$ cat src/rtl/run_scan_pkg.sv
// Shared types and constants for the frame run-scan controller and its detector.
package run_scan_pkg;

  typedef enum logic [1:0] {
    S_IDLE = 2'd0,
    S_SCAN = 2'd1,
    S_DONE = 2'd2
  } scan_state_t;

  localparam int unsigned MIN_RUN_LEN = 2;

endpackage

$ cat src/rtl/run_len_det.sv
// Consecutive-bit run detector: counts equal bits (either polarity) up to a
// threshold and flags every bit at which the run length reaches it.
module run_len_det #(
  parameter int CNT_W = 4
) (
  input  logic             clk,
  input  logic             reset,
  input  logic             clr,
  input  logic             en,
  input  logic             bit_in,
  input  logic [CNT_W-1:0] thr,
  output logic             det
);

  logic [CNT_W-1:0] cnt_q, cnt_d, cnt_new_s;
  logic             last_q, last_d;

  // cnt==0 only right after a clear, so it doubles as the first-bit marker
  always_comb begin
    cnt_new_s = CNT_W'(1);
    if (cnt_q == '0 || bit_in != last_q) begin
      cnt_new_s = CNT_W'(1);
    end else if (cnt_q >= thr) begin
      cnt_new_s = thr;
    end else begin
      cnt_new_s = cnt_q + CNT_W'(1);
    end
  end

  always_comb begin
    cnt_d  = cnt_q;
    last_d = last_q;
    det    = 1'b0;
    if (clr) begin
      cnt_d  = '0;
      last_d = 1'b0;
    end else if (en) begin
      cnt_d  = cnt_new_s;
      last_d = bit_in;
      det    = (cnt_new_s >= thr);
    end else begin
      cnt_d  = cnt_q;
      last_d = last_q;
    end
  end

  always_ff @(posedge clk or negedge reset) begin
    if (!reset) begin
      cnt_q  <= '0;
      last_q <= 1'b0;
    end else begin
      cnt_q  <= cnt_d;
      last_q <= last_d;
    end
  end

endmodule

$ cat src/rtl/run_scan_ctrl.sv
// Frame-level scan controller: latches a frame and threshold on start, feeds the
// frame LSB-first through run_len_det and collects hit / count / first index.
module run_scan_ctrl
  import run_scan_pkg::*;
#(
  parameter  int FRAME_W = 16,
  parameter  int CNT_W   = 4,
  localparam int IDX_W   = $clog2(FRAME_W),
  localparam int HC_W    = $clog2(FRAME_W + 1)
) (
  input  logic               clk,
  input  logic               reset,
  input  logic               start,
  input  logic [FRAME_W-1:0] frame_in,
  input  logic [CNT_W-1:0]   run_len,
  output logic               busy,
  output logic               done,
  output logic               hit,
  output logic [HC_W-1:0]    hit_count,
  output logic [IDX_W-1:0]   first_idx
);

  scan_state_t        state_q, state_d;
  logic [FRAME_W-1:0] frame_q, frame_d;
  logic [CNT_W-1:0]   thr_q, thr_d, thr_clamp_s;
  logic [IDX_W-1:0]   idx_q, idx_d;
  logic               hit_q, hit_d;
  logic [HC_W-1:0]    hit_count_q, hit_count_d;
  logic [IDX_W-1:0]   first_idx_q, first_idx_d;
  logic               accept_s, scan_s, last_bit_s, det_s;

  assign accept_s    = (state_q == S_IDLE) && start;
  assign scan_s      = (state_q == S_SCAN);
  assign last_bit_s  = (idx_q == IDX_W'(FRAME_W - 1));
  assign thr_clamp_s = (run_len < CNT_W'(MIN_RUN_LEN)) ? CNT_W'(MIN_RUN_LEN) : run_len;

  run_len_det #(.CNT_W(CNT_W)) u_det (
    .clk    (clk),
    .reset  (reset),
    .clr    (accept_s),
    .en     (scan_s),
    .bit_in (frame_q[idx_q]),
    .thr    (thr_q),
    .det    (det_s)
  );

  always_ff @(posedge clk or negedge reset) begin
    if (!reset) begin
      state_q <= S_IDLE;
    end else begin
      state_q <= state_d;
    end
  end

  always_comb begin
    state_d = state_q;
    case (state_q)
      S_IDLE:  state_d = start ? S_SCAN : S_IDLE;
      S_SCAN:  state_d = last_bit_s ? S_DONE : S_SCAN;
      S_DONE:  state_d = S_IDLE;
      default: state_d = S_IDLE;
    endcase
  end

  always_comb begin
    busy = 1'b0;
    done = 1'b0;
    case (state_q)
      S_IDLE:  begin busy = 1'b0; done = 1'b0; end
      S_SCAN:  begin busy = 1'b1; done = 1'b0; end
      S_DONE:  begin busy = 1'b1; done = 1'b1; end
      default: begin busy = 1'b0; done = 1'b0; end
    endcase
  end

  // Results are cleared only on acceptance, so they hold through IDLE
  always_comb begin
    frame_d     = frame_q;
    thr_d       = thr_q;
    idx_d       = idx_q;
    hit_d       = hit_q;
    hit_count_d = hit_count_q;
    first_idx_d = first_idx_q;
    if (accept_s) begin
      frame_d     = frame_in;
      thr_d       = thr_clamp_s;
      idx_d       = '0;
      hit_d       = 1'b0;
      hit_count_d = '0;
      first_idx_d = '0;
    end else if (scan_s) begin
      if (det_s) begin
        hit_count_d = hit_count_q + HC_W'(1);
        if (!hit_q) begin
          hit_d       = 1'b1;
          first_idx_d = idx_q;
        end else begin
          hit_d       = hit_q;
          first_idx_d = first_idx_q;
        end
      end else begin
        hit_count_d = hit_count_q;
      end
      if (last_bit_s) begin
        idx_d = idx_q;
      end else begin
        idx_d = idx_q + IDX_W'(1);
      end
    end else begin
      idx_d = idx_q;
    end
  end

  always_ff @(posedge clk or negedge reset) begin
    if (!reset) begin
      frame_q     <= '0;
      thr_q       <= '0;
      idx_q       <= '0;
      hit_q       <= 1'b0;
      hit_count_q <= '0;
      first_idx_q <= '0;
    end else begin
      frame_q     <= frame_d;
      thr_q       <= thr_d;
      idx_q       <= idx_d;
      hit_q       <= hit_d;
      hit_count_q <= hit_count_d;
      first_idx_q <= first_idx_d;
    end
  end

  assign hit       = hit_q;
  assign hit_count = hit_count_q;
  assign first_idx = first_idx_q;

endmodule

$ cat config.mk
export PLATFORM = asap7
export DESIGN_NAME = run_scan_ctrl
export DESIGN_NICKNAME = d
export VERILOG_FILES = /design/src/rtl/run_scan_pkg.sv /design/src/rtl/run_len_det.sv /design/src/rtl/run_scan_ctrl.sv
export SDC_FILE = /design/constraint.sdc
export NUM_CORES = 1
export LEC_CHECK = 0
export BUFFER_PORTS_ARGS = -buffer_cell BUFx2_ASAP7_75t_R
export CORE_MARGIN = 1
export CORE_UTILIZATION = 31
export CORNER = WC
export CTS_CLUSTER_DIAMETER = 10
export DETAILED_ROUTE_END_ITERATION = 6
export PLACE_DENSITY = 0.62
export SYNTH_ARGS = -nofsm -noshare
export SYNTH_HDL_FRONTEND = slang
export SYNTH_SLANG_ARGS = --single-unit
$ cat constraint.sdc
# times in ps, capacitances in fF
create_clock -name clk -period 1080 [get_ports clk]
set_clock_uncertainty 20 [all_clocks]
set_input_delay 108 -clock clk [delete_from_list [all_inputs] [get_ports clk]]
set_output_delay 108 -clock clk [all_outputs]
set_load 2 [all_outputs]
; After elaboration in Yosys (flattened, before gate mapping)
; Index checks and enable logic that the tools add are counted.
[word_totals]
out_inout_bits = 12
word_cells = 61
regBits = 41
in_bits = 23
[classes]
n_addsub = 3
n_mux = 29
n_reduce_logical = 10
eq_ne = 6
n_lt_le_gt_ge = 4
[op_table]
columns = operator, n
row1 = 4-bit 2-to-1 mux, 12
row2 = 5-bit 2-to-1 mux, 3
row3 = 1-bit 2-to-1 mux, 11
row4 = "4-bit by 1-bit adder with 4-bit output, second input constant", 2
row5 = 4-bit >= comparator, 2
row6 = "5-bit by 1-bit adder with 5-bit output, second input constant", 1
row7 = "4-bit by 5-bit < comparator with 1-bit output, second input constant", 1
row8 = 1-bit binary-select mux with 4-bit select, 1
row9 = "4-bit == test, second input constant", 1
row10 = 4-bit logical NOT, 1
row11 = "4-bit by 2-bit < comparator with 1-bit output, second input constant", 1
row12 = 2-bit one-hot mux with 2 select lines, 1
row13 = 2-bit AND reduction, 2
row14 = 2-bit nonzero test, 2
row15 = 3-bit AND reduction, 1
row16 = "2-bit by 1-bit == test with 1-bit output, second input constant", 1
row17 = "2-bit == test, second input constant", 1
row18 = 2-bit logical NOT, 1
row19 = 2-bit 2-to-1 mux, 1
row20 = "2-bit by 1-bit != test with 1-bit output, second input constant", 1
row21 = "2-bit != test, second input constant", 1
row22 = 2-bit OR reduction, 1
row23 = 1-bit logical AND, 1
row24 = 1-bit logical OR, 1
row25 = 1-bit != test, 1

; Longest topological paths before layout
; Gate-level depths: netlist (run 1).
[logic_depth]
ltp_word = 11
depth_mapped = 11
ltp_nobuf = 9

; Hierarchy
; A second synthesis (run 1) with hierarchy kept.
[unflattened]
hier_cells = 242
hier_area_um2 = 33.315
[by_module_without_submodules]
columns = mod, cells_per_inst, instances, area_per_inst_um2
row1 = run_scan_ctrl, 187, 1, 26.127
row2 = run_len_det, 55, 1, 7.188

; Worst setup path before layout (run 1)
; Ideal clock, no wire load.
[synth_path]
path_kind = register to register
startpoint = reg idx_q[0]
endpoint = reg hit_count_q[4] (netlist: hit_count[4])
arrival_ps = 578.8
stages_incl_launch_ff = 12
t_required_ps = 1026.0
synth_period_minus_slack_ps = 632.9
setup_time_ps = 34.0
slack_ps = 447.1
n_path_buf = 2
path_cell_list = DFFASRHQNx1 BUFx6f AND2x2 AO21x1 AO22x2 OA21x2 OR4x1 OR3x1 AOI211x1 BUFx6f AND3x1 OA21x2
[synth_via]
elab_chain_cells = 10
[synth_rtl]
columns = element, line
row1 = "start, declared", run_scan_ctrl.sv:26  ; logic [IDX_W-1:0] idx_q, idx_d;
row2 = "start signal, assigned", run_scan_ctrl.sv:125  ; idx_q <= idx_d;
row3 = 1-bit binary-select mux with 4-bit select, run_scan_ctrl.sv:42  ; .bit_in (frame_q[idx_q]),
row4 = 1-bit 2-to-1 mux (implied by the code), run_scan_ctrl.sv:42
row5 = 1-bit != test, run_len_det.sv:21  ; if (cnt_q == '0 || bit_in != last_q) begin
row6 = 1-bit logical OR, run_len_det.sv:21
row7 = 4-bit 2-to-1 mux, run_len_det.sv:21
row8 = 4-bit >= comparator, run_len_det.sv:40  ; det = (cnt_new_s >= thr);
row9 = 1-bit 2-to-1 mux, run_len_det.sv:37  ; end else if (en) begin
row10 = 1-bit 2-to-1 mux, run_len_det.sv:34  ; if (clr) begin
row11 = 2-bit nonzero test (no line), --
row12 = 2-bit AND reduction (no line), --
row13 = "end signal, assigned", run_scan_ctrl.sv:127  ; hit_count_q <= hit_count_d;
row14 = "end, declared", run_scan_ctrl.sv:28  ; logic [HC_W-1:0] hit_count_q, hit_count_d;
; Every way passes these cells. The select of a mux whose other input is x is not followed.
; A chain may end at the register's enable or synchronous reset.

; Final worst setup path (run 1)
[layout_path]
startpoint = reg idx_q[0]
endpoint = reg hit_count_q[3] (netlist: hit_count[3])
; The elaborated chain is that of the path after synthesis.

==> results of run 1 <==
synth_stat cells, drive strengths merged, types with 4 or more instances:
| master | instances |
|---|---|
| NAND2 | 7 |
| AND2 | 24 |
| AO22 | 4 |
| OAI21 | 5 |
| AO21 | 43 |
| INV | 24 |
| NOR2 | 27 |
| OR3 | 13 |
| OA21 | 8 |
| DFFASRHQN | 41 |
| BUF | 15 |
| AND3 | 14 |
critical path, delay by kind of cell (launching register included):
family	cells	cell delay, ps
AO/OA/AOI/OAI	5	337
AND/OR/NAND/NOR	2	134
buffers and inverters	1	79
flip-flops	1	140
cell families (layout without fill, tap and decap cells):
group / count (synthesis) / in the layout / share of synthesized area [%]
other cells: 1 / 41 / 0.123
compound gates: 77 / 77 / 23.6
simple gates: 96 / 96 / 24.5
buf+inv: 39 / 68 / 7.09
xor+xnor: 2 / 2 / 0.902
flops: 41 / 41 / 43.7
state kept, by name (all words and copies together) (netlist names):
register	count
frame_q	16
hit_count	5
first_idx	4
idx_q	4
thr_q	4
u_det.cnt_q	4
state_q	2
hit	1
u_det.last_q	1
stage by stage:
| step | power, mW | setup slack (ps) |
|---|---|---|
| 6_report | 0.215 | 338 |
| 5_1_grt | 0.225 | 307 |
| 4_1_cts | 0.216 | 337 |
| 3_5_place_dp | 0.195 | 340 |
| 3_3_place_gp | 0.194 | 355 |
| 2_1_floorplan | 0.185 | 447 |
layout by cell type, fill, tap and decap left out, types with 7 or more instances in the layout:
master / n
TIEHIx1: 41
OR3x1: 13
BUFx2: 36
AO21x1: 41
AND2x2: 24
OA21x2: 8
AND3x1: 14
NAND2x1: 7
DFFASRHQNx1: 41
INVx1: 24
NOR2x1: 27
layer usage:
layer	track usage (%)	vias up	wire, microns
M4	1.73	23	42
M3	9.83	87	322
M5	1.41	0	19
M2	10.7	1345	248
M1	-	960	-
M6	0	0	0
M7	0	-	0
power by group:
group,internal (mW),switching (mW)
Combinational,0.0614,0.0596
Clock,0.0102,0.0117
Sequential,0.0554,0.0167
cell type report:
class | instances | area [sq um] | share of cell area [%]
Clock buffer | 6 | 0.714 | 1.72
Clock inverter | 2 | 0.146 | 0.350
Inverter | 24 | 1.05 | 2.52
Multi-Input combinational cell | 175 | 17.5 | 42.0
Sequential cell | 41 | 15.5 | 37.4
Tap cell | 78 | 2.27 | 5.47
Tie cell | 41 | 1.79 | 4.31
Timing Repair Buffer | 36 | 2.62 | 6.31
worst max-delay path by stage:
stage | start | endpoint | cells after the start
4_1_cts | idx_q[0]$_DFFE_PN0P_ | hit_count[3]$_DFFE_PN0P_ | 8
6_report | idx_q[0]$_DFFE_PN0P_ | hit_count[3]$_DFFE_PN0P_ | 8
3_3_place_gp | idx_q[0]$_DFFE_PN0P_ | hit_count[3]$_DFFE_PN0P_ | 8
3_5_place_dp | idx_q[0]$_DFFE_PN0P_ | hit_count[3]$_DFFE_PN0P_ | 8
5_1_grt | idx_q[0]$_DFFE_PN0P_ | hit_count[3]$_DFFE_PN0P_ | 8
2_1_floorplan | idx_q[0]$_DFFE_PN0P_ | hit_count[4]$_DFFE_PN0P_ | 11
==> flow_metrics.tcl, run 1 <==
set metrics [dict create \
    netlist_area_sq_um 35.6 \
    cts_tree "built" \
    syn_to_final_growth_pct 17.0 \
    row_count 39 \
    synth_seq_cells 41 \
    grt_max_degree 35 \
    setup_viol 0 \
    cts_root_buf "BUFx4" \
    cts_setup_buffers 0 \
    end_kind "flop" \
    worst_pin_slew_ps 228 \
    fin_crit_sh_pct 68.7 \
    wirelength_microns 632 \
    num_vias 2415 \
    cts.hold.buffers_added 0 \
    synth_top_area_share_pct 43.7 \
    via_per_inst 5.99 \
    maxCapViolations 0 \
    power.density_nw_per_um2 5170 \
    worstReg2RegStart "idx_q[0]$_DFFE_PN0P_" \
    io_buffer_count 34 \
    post-route-drc-count 0 \
    worstRegToRegCells 8 \
    die_area_sq_um 162 \
    fmax_mhz 1350 \
    ys_async_sr_fraction_pct 100 \
    post_cts_resized 0 \
    drtIter0Drc 37 \
    core_sq_um 112 \
    status "complete, no violations" \
    gp_congestion 0.538 \
    avgSynthCellArea_sq_um 0.139 \
    synth_top_area_cell "DFFASRHQNx1" \
    max_stage_delay_ps 140 \
    fin_area_sq_um 41.6 \
    drive_gt1_share_pct 29.8 \
    whs_ps 19.4 \
    period_needed_ps 742 \
    ir_worst_vdd_mv 1.23 \
    clk_path_buf_depth 2 \
    wl_per_cell_microns 1.57 \
    cpMaxStageDelayCell "DFFASRHQNx1" \
    rr_endpoint "hit_count[3]$_DFFE_PN0P_" \
    dpl.cell_count 395 \
    hold_path.class "primary input to asynchronous set/reset pin" \
    synth_cell_types 36 \
    first_pass_iters 4 \
    place_hpwl_microns 494 \
    leakage_nw 375 \
    path_clk_slew_ps 40 \
    drv_slew 0 \
    postLayoutCoreUtil_pct 37.1 \
    nFillCells 565 \
    start_util_pct 31.8 \
    die-width_microns 12.7 \
    grt.overflow.total 0 \
    ant_nets 0 \
    crit_required_ps 1113 \
    yosysWarnings 1 \
    cts_buffers 5 \
    gr-usage-all-layers_pct 4.83 \
    relSlewSlack_pct 28.7 \
    cts.sinks 41 \
    cp_max_fo 14 \
    clkLatencyLatePin_ps 83 \
    place_area_sq_um 40.8 \
    path_cells "INVx1, AO21x1, AO22x2, OA21x2, OR4x1, OR3x1, AOI211x1, AO221x2" \
    netlist_instances 256 \
    synth_top_flop_cell "DFFASRHQNx1" \
    hold_viol 0 \
    grt_pass1_vias 2255 \
    yosys-top-cells-area "DFFASRHQNx1, AO21x1, NOR2x1" \
    rsz0062_at_grt "no" \
    critPathLaunchType "flop" \
    design.portCount 35 \
    stdcell_count 403 \
    tns_ps 0 \
    htreeDepth 2 \
    ys_seq_area_share_pct 43.7 \
    fin_nets 347 \
    crit_type "flop to flop" \
    die_y_microns 12.7 \
    n_antenna_cell 0 \
    arrival_ps 776 \
    grt_pass1_wl_microns 1040 \
    rrSetupSlack_ps 338 \
]
(Power assumes the default switching activity.)
==> run 2: changes to the inputs <==
- PLACE_DENSITY: 0.62 -> 0.64
- clock period: 1080 -> 615 ps (I/O delays scaled with it)
==> flow_metrics.tcl, run 2 (synthesis results as in run 1) <==
set metrics [dict create \
    grtUsagem3_pct 10.9 \
    clkLatencyLatePin_ps 81 \
    grt_use_m2_pct 11.1 \
    whs_ps 6.04 \
    design.portCount 35 \
    final_cell_mix "BUFx2, AO21x1, DFFASRHQNx1, TIEHIx1, NOR2x1" \
    clk_path_buf_depth 2 \
    drive_gt1_share_pct 35.8 \
    ant_nets 0 \
    core_sq_um 112 \
    worstReg2RegStart "idx_q[0]$_DFFE_PN0P_" \
    setup_viol 6 \
    layout_setup_ws_ps -4.63 \
    io_buffer_count 34 \
    ir_worst_vdd_mv 2.13 \
    drv_slew 0 \
    power.density_nw_per_um2 8930 \
    via_per_inst 5.80 \
    top_usage_layer "M2" \
    num_vias 2512 \
    wl_per_cell_microns 1.52 \
    dpl.cell_count 405 \
    critPathLaunchType "flop" \
    start_util_pct 31.8 \
    violations "setup timing" \
    postLayoutCoreUtil_pct 39.4 \
    path_cells "BUFx6f, AND2x2, AO21x1, AO22x2, OA21x2, OR4x1, OR3x1, AOI211x1, BUFx6f, AND3x1, OA21x2" \
    place_hpwl_microns 514 \
    htreeDepth 2 \
    grt_pass1_wl_microns 1090 \
    cpMaxStageDelayCell "DFFASRHQNx1" \
    status "complete, but fails checks" \
    arrival_ps 654 \
    grt_max_degree 35 \
    grt_pass1_vias 2394 \
    crit_type "flop to flop" \
    worstHoldStart "run_len[0]" \
    cts_tree "built" \
    cts_root_buf "BUFx4" \
    hold_viol 0 \
    first_pass_iters 3 \
    top_register "frame_q" \
    stdcell_count 433 \
    hold_path.class "primary input to flop" \
    tns_ps -15.8 \
    period_needed_ps 620 \
    row_count 39 \
    final_common_cell "BUFx2" \
    drtIter0Drc 61 \
    cts_buffers 5 \
    n_antenna_cell 0 \
    largest_reg_flops 16 \
    die_y_microns 12.7 \
    gr-usage-all-layers_pct 5.11 \
    rrSetupSlack_ps -5 \
    fin_nets 378 \
    crit_required_ps 649 \
    die_area_sq_um 162 \
    leakage_nw 415 \
    maxCapViolations 0 \
    die-width_microns 12.7 \
    post-route-drc-count 0 \
    max_stage_delay_ps 111 \
    place_ws_ps -5.23 \
    crit_start "idx_q[0]$_DFFE_PN0P_" \
    fin_crit_sh_pct 101 \
    nFillCells 581 \
    relSlewSlack_pct 45.1 \
    use_m4_pct 1.71 \
    grt.overflow.total 0 \
    worst_pin_slew_ps 176 \
    wirelength_microns 660 \
    worstRegToRegCells 11 \
    gp_congestion 0.529 \
    cp_max_fo 14 \
    rsz0062_at_grt "yes" \
    hold_depth 3 \
    cts.sinks 41 \
    syn_to_final_growth_pct 24.1 \
    path_clk_slew_ps 37 \
    end_kind "flop" \
    fmax_mhz 1610 \
]
run 2: power breakdown:
group	switching, mW	total [mW]	internal, mW
registers	0.0253	0.123	0.0973
logic	0.113	0.235	0.122
clock network	0.0194	0.0368	0.0174
run 2: area by class of cell:
cell class              count  area, sq um  area share, %
multi-input cells         175         17.6           40.0
tie cells                  41         1.79           4.06
flip-flops and latches     41         15.5           35.2
inverters                  24         1.05           2.38
clock inverters             1       0.0729          0.165
repair buffers             67         5.04           11.4
clock buffers               6        0.714           1.62
well taps                  78         2.27           5.15
run 2: critical path: cells and delay by family (launching register included):
family / cells / cell delay, ps
flip-flops: 1 / 111
buffers and inverters: 2 / 83
AO/OA/AOI/OAI: 5 / 184
AND/OR/NAND/NOR: 4 / 193
run 2: metrics by stage:
step           instance area, sq um  power (mW)
4_1_cts                        44.1       0.396
3_3_place_gp                   41.8       0.353
5_1_grt                        44.1       0.412
3_5_place_dp                   41.8       0.356
2_1_floorplan                  37.4       0.327
6_report                       44.1       0.394
run 2: what timing repair did:
item | 4_1_cts | 5_1_grt
hold endpoints to repair | 35 | 0
hold buffers | 20 | 0
gates resized for setup | 1 | 0
setup buffers | 1 | 0
endpoints found under the setup margin | 7 | 8
run 2: layer usage:
metal,vias up,wire [microns]
M7,-,0
M6,0,0
M5,0,11
M4,18,36
M3,90,345
M2,1383,266
M1,1021,-
run 2: path summary, 6_finish.rpt:
path	end
worst max register to register	hit_count[4]$_DFFE_PN0P_
worst min register to register	u_det.last_q$_DFFE_PN0P_
min in group asynchronous	idx_q[1]$_DFFE_PN0P_
max in group asynchronous	thr_q[2]$_DFFE_PN0P_
worst min-delay path	thr_q[0]$_DFFE_PN0P_
worst max-delay path	hit_count[4]$_DFFE_PN0P_
==> run 3: changes to the inputs <==
- CORE_MARGIN: 1 -> default
- PLACE_DENSITY: 0.64 -> 0.62
- clock period: 615 -> 796 ps (I/O delays scaled with it)
==> flow_metrics.tcl, run 3 (synthesis results as in run 1) <==
set metrics [dict create \
    status "complete, no violations" \
    n_antenna_cell 0 \
    cp_max_fo 14 \
    switching_share_pct 40.8 \
    design.portCount 35 \
    top_usage_layer "M2" \
    maxCapViolations 0 \
    drtIter0Drc 85 \
    cts.sinks 41 \
    via_per_inst 5.99 \
    row_count 39 \
    place_area_sq_um 40.8 \
    final_cell_mix "AO21x1, DFFASRHQNx1, TIEHIx1, BUFx2, NOR2x1" \
    grtUsagem3_pct 9.90 \
    start_util_pct 31.8 \
    critPathLaunchType "flop" \
    p_sw_mw 0.119 \
    top_register "frame_q" \
    rsz0062_at_grt "no" \
    place_hpwl_microns 493 \
    ant_nets 0 \
    fmax_mhz 1330 \
    drv_slew 0 \
    grt.overflow.total 0 \
    crit_required_ps 828 \
    first_pass_iters 4 \
    path_clk_slew_ps 36 \
    grt_use_m2_pct 11.3 \
    p_int_mw 0.172 \
    core_sq_um 112 \
    worst_pin_slew_ps 231 \
    gp_congestion 0.531 \
    cts_tree "built" \
    io_buffer_count 34 \
    finalPower_mw 0.291 \
    fin_area_sq_um 41.8 \
    fin_crit_sh_pct 94.4 \
    post-route-drc-count 0 \
    relSlewSlack_pct 27.7 \
    cts.hold.buffers_added 1 \
    num_vias 2432 \
    grt_pass1_wl_microns 1070 \
    place_ws_ps 48.7 \
    period_needed_ps 751 \
    grt_pass1_vias 2304 \
    cts_setup_buffers 0 \
    crit_type "flop to flop" \
    tns_ps 0 \
    clk_path_buf_depth 2 \
    clkPwrFrac_pct 9.8 \
    cts_root_buf "BUFx4" \
    setup_viol 0 \
    stdcell_count 406 \
    clkLatencyLatePin_ps 81 \
    die-width_microns 12.7 \
    power_frac_comb_pct 56.7 \
    hold_viol 0 \
    arrival_ps 783 \
    die_y_microns 12.7 \
    grt_max_degree 35 \
    die_area_sq_um 162 \
    seqPwrFrac_pct 33.6 \
    power.density_nw_per_um2 6960 \
    post_cts_resized 0 \
    htreeDepth 2 \
    layout_setup_ws_ps 44.9 \
    end_kind "flop" \
    gr-usage-all-layers_pct 4.97 \
    wirelength_microns 647 \
    use_m4_pct 1.66 \
    largest_reg_flops 16 \
    drive_gt1_share_pct 30.5 \
    dpl.cell_count 395 \
    ir_worst_vdd_mv 1.41 \
    cts_buffers 5 \
    wl_per_cell_microns 1.59 \
    fin_nets 351 \
    hold_path.class "primary input to flop" \
    syn_to_final_growth_pct 17.6 \
    leakage_nw 378 \
]
run 3: cell count changes in the layout (fill, tap and decap cells not counted), sizes merged:
cell  before  now
BUF       73   46
run 3: power by group through the flow:
| stage | logic [mW] | registers [mW] | clock network (mW) |
|---|---|---|---|
| 2_1_floorplan | 0.160 | 0.0910 | 0 |
| 3_3_place_gp | 0.163 | 0.0995 | 0 |
| 3_5_place_dp | 0.165 | 0.0994 | 0 |
| 4_1_cts | 0.165 | 0.0981 | 0.0291 |
| 5_1_grt | 0.174 | 0.100 | 0.0306 |
| 6_report | 0.165 | 0.0978 | 0.0284 |
run 3: metal layers:
layer / up-vias / share of wire, % / routed length, microns
M7: - / 0 / 0
M1: 967 / - / -
M4: 22 / 7.0 / 45
M2: 1345 / 38 / 249
M5: 0 / 3.2 / 21
M6: 0 / 0 / 0
M3: 98 / 51 / 331
run 3: area by class of cell:
cell class	instances	area [sq um]
tie	41	1.79
tap	78	2.27
inverter	24	1.05
clock inverter	1	0.0729
fill	589	70.2
timing repair buffer	40	2.92
multi-input combinational	175	17.5
sequential	41	15.5
clock buffer	6	0.714
run 3: stage by stage:
| step | utilization (%) | hold slack (ps) |
|---|---|---|
| 4_1_cts | 37.1 | 2.55 |
| 3_5_place_dp | 36.4 | 85.1 |
| 2_1_floorplan | - | 31.4 |
| 5_1_grt | 37.3 | 0.0342 |
| 6_report | 37.3 | 4.40 |
| 3_3_place_gp | 36.4 | 84.9 |
run 3: path summary, 6_finish.rpt:
path,from,to,slack (ps),cells after the start
setup / recovery,idx_q[0]$_DFFE_PN0P_,hit_count[3]$_DFFE_PN0P_,45,8
min in group asynchronous,reset,frame_q[12]$_DFFE_PN0P_,16,2
max in group asynchronous,reset,u_det.last_q$_DFFE_PN0P_,585,3
hold reg to reg,u_det.last_q$_DFFE_PN0P_,u_det.last_q$_DFFE_PN0P_,84,1
setup reg to reg,idx_q[0]$_DFFE_PN0P_,hit_count[3]$_DFFE_PN0P_,45,8
hold / removal,frame_in[11],frame_q[11]$_DFFE_PN0P_,4,2
run 3: critical path, stage by stage (launching register included):
cell and delay [ps]:
DFFASRHQNx1 140, INVx1 79, AO21x1 48, AO22x2 51
OA21x2 42, OR4x1 76, OR3x1 58, AOI211x1 108
AO221x2 97
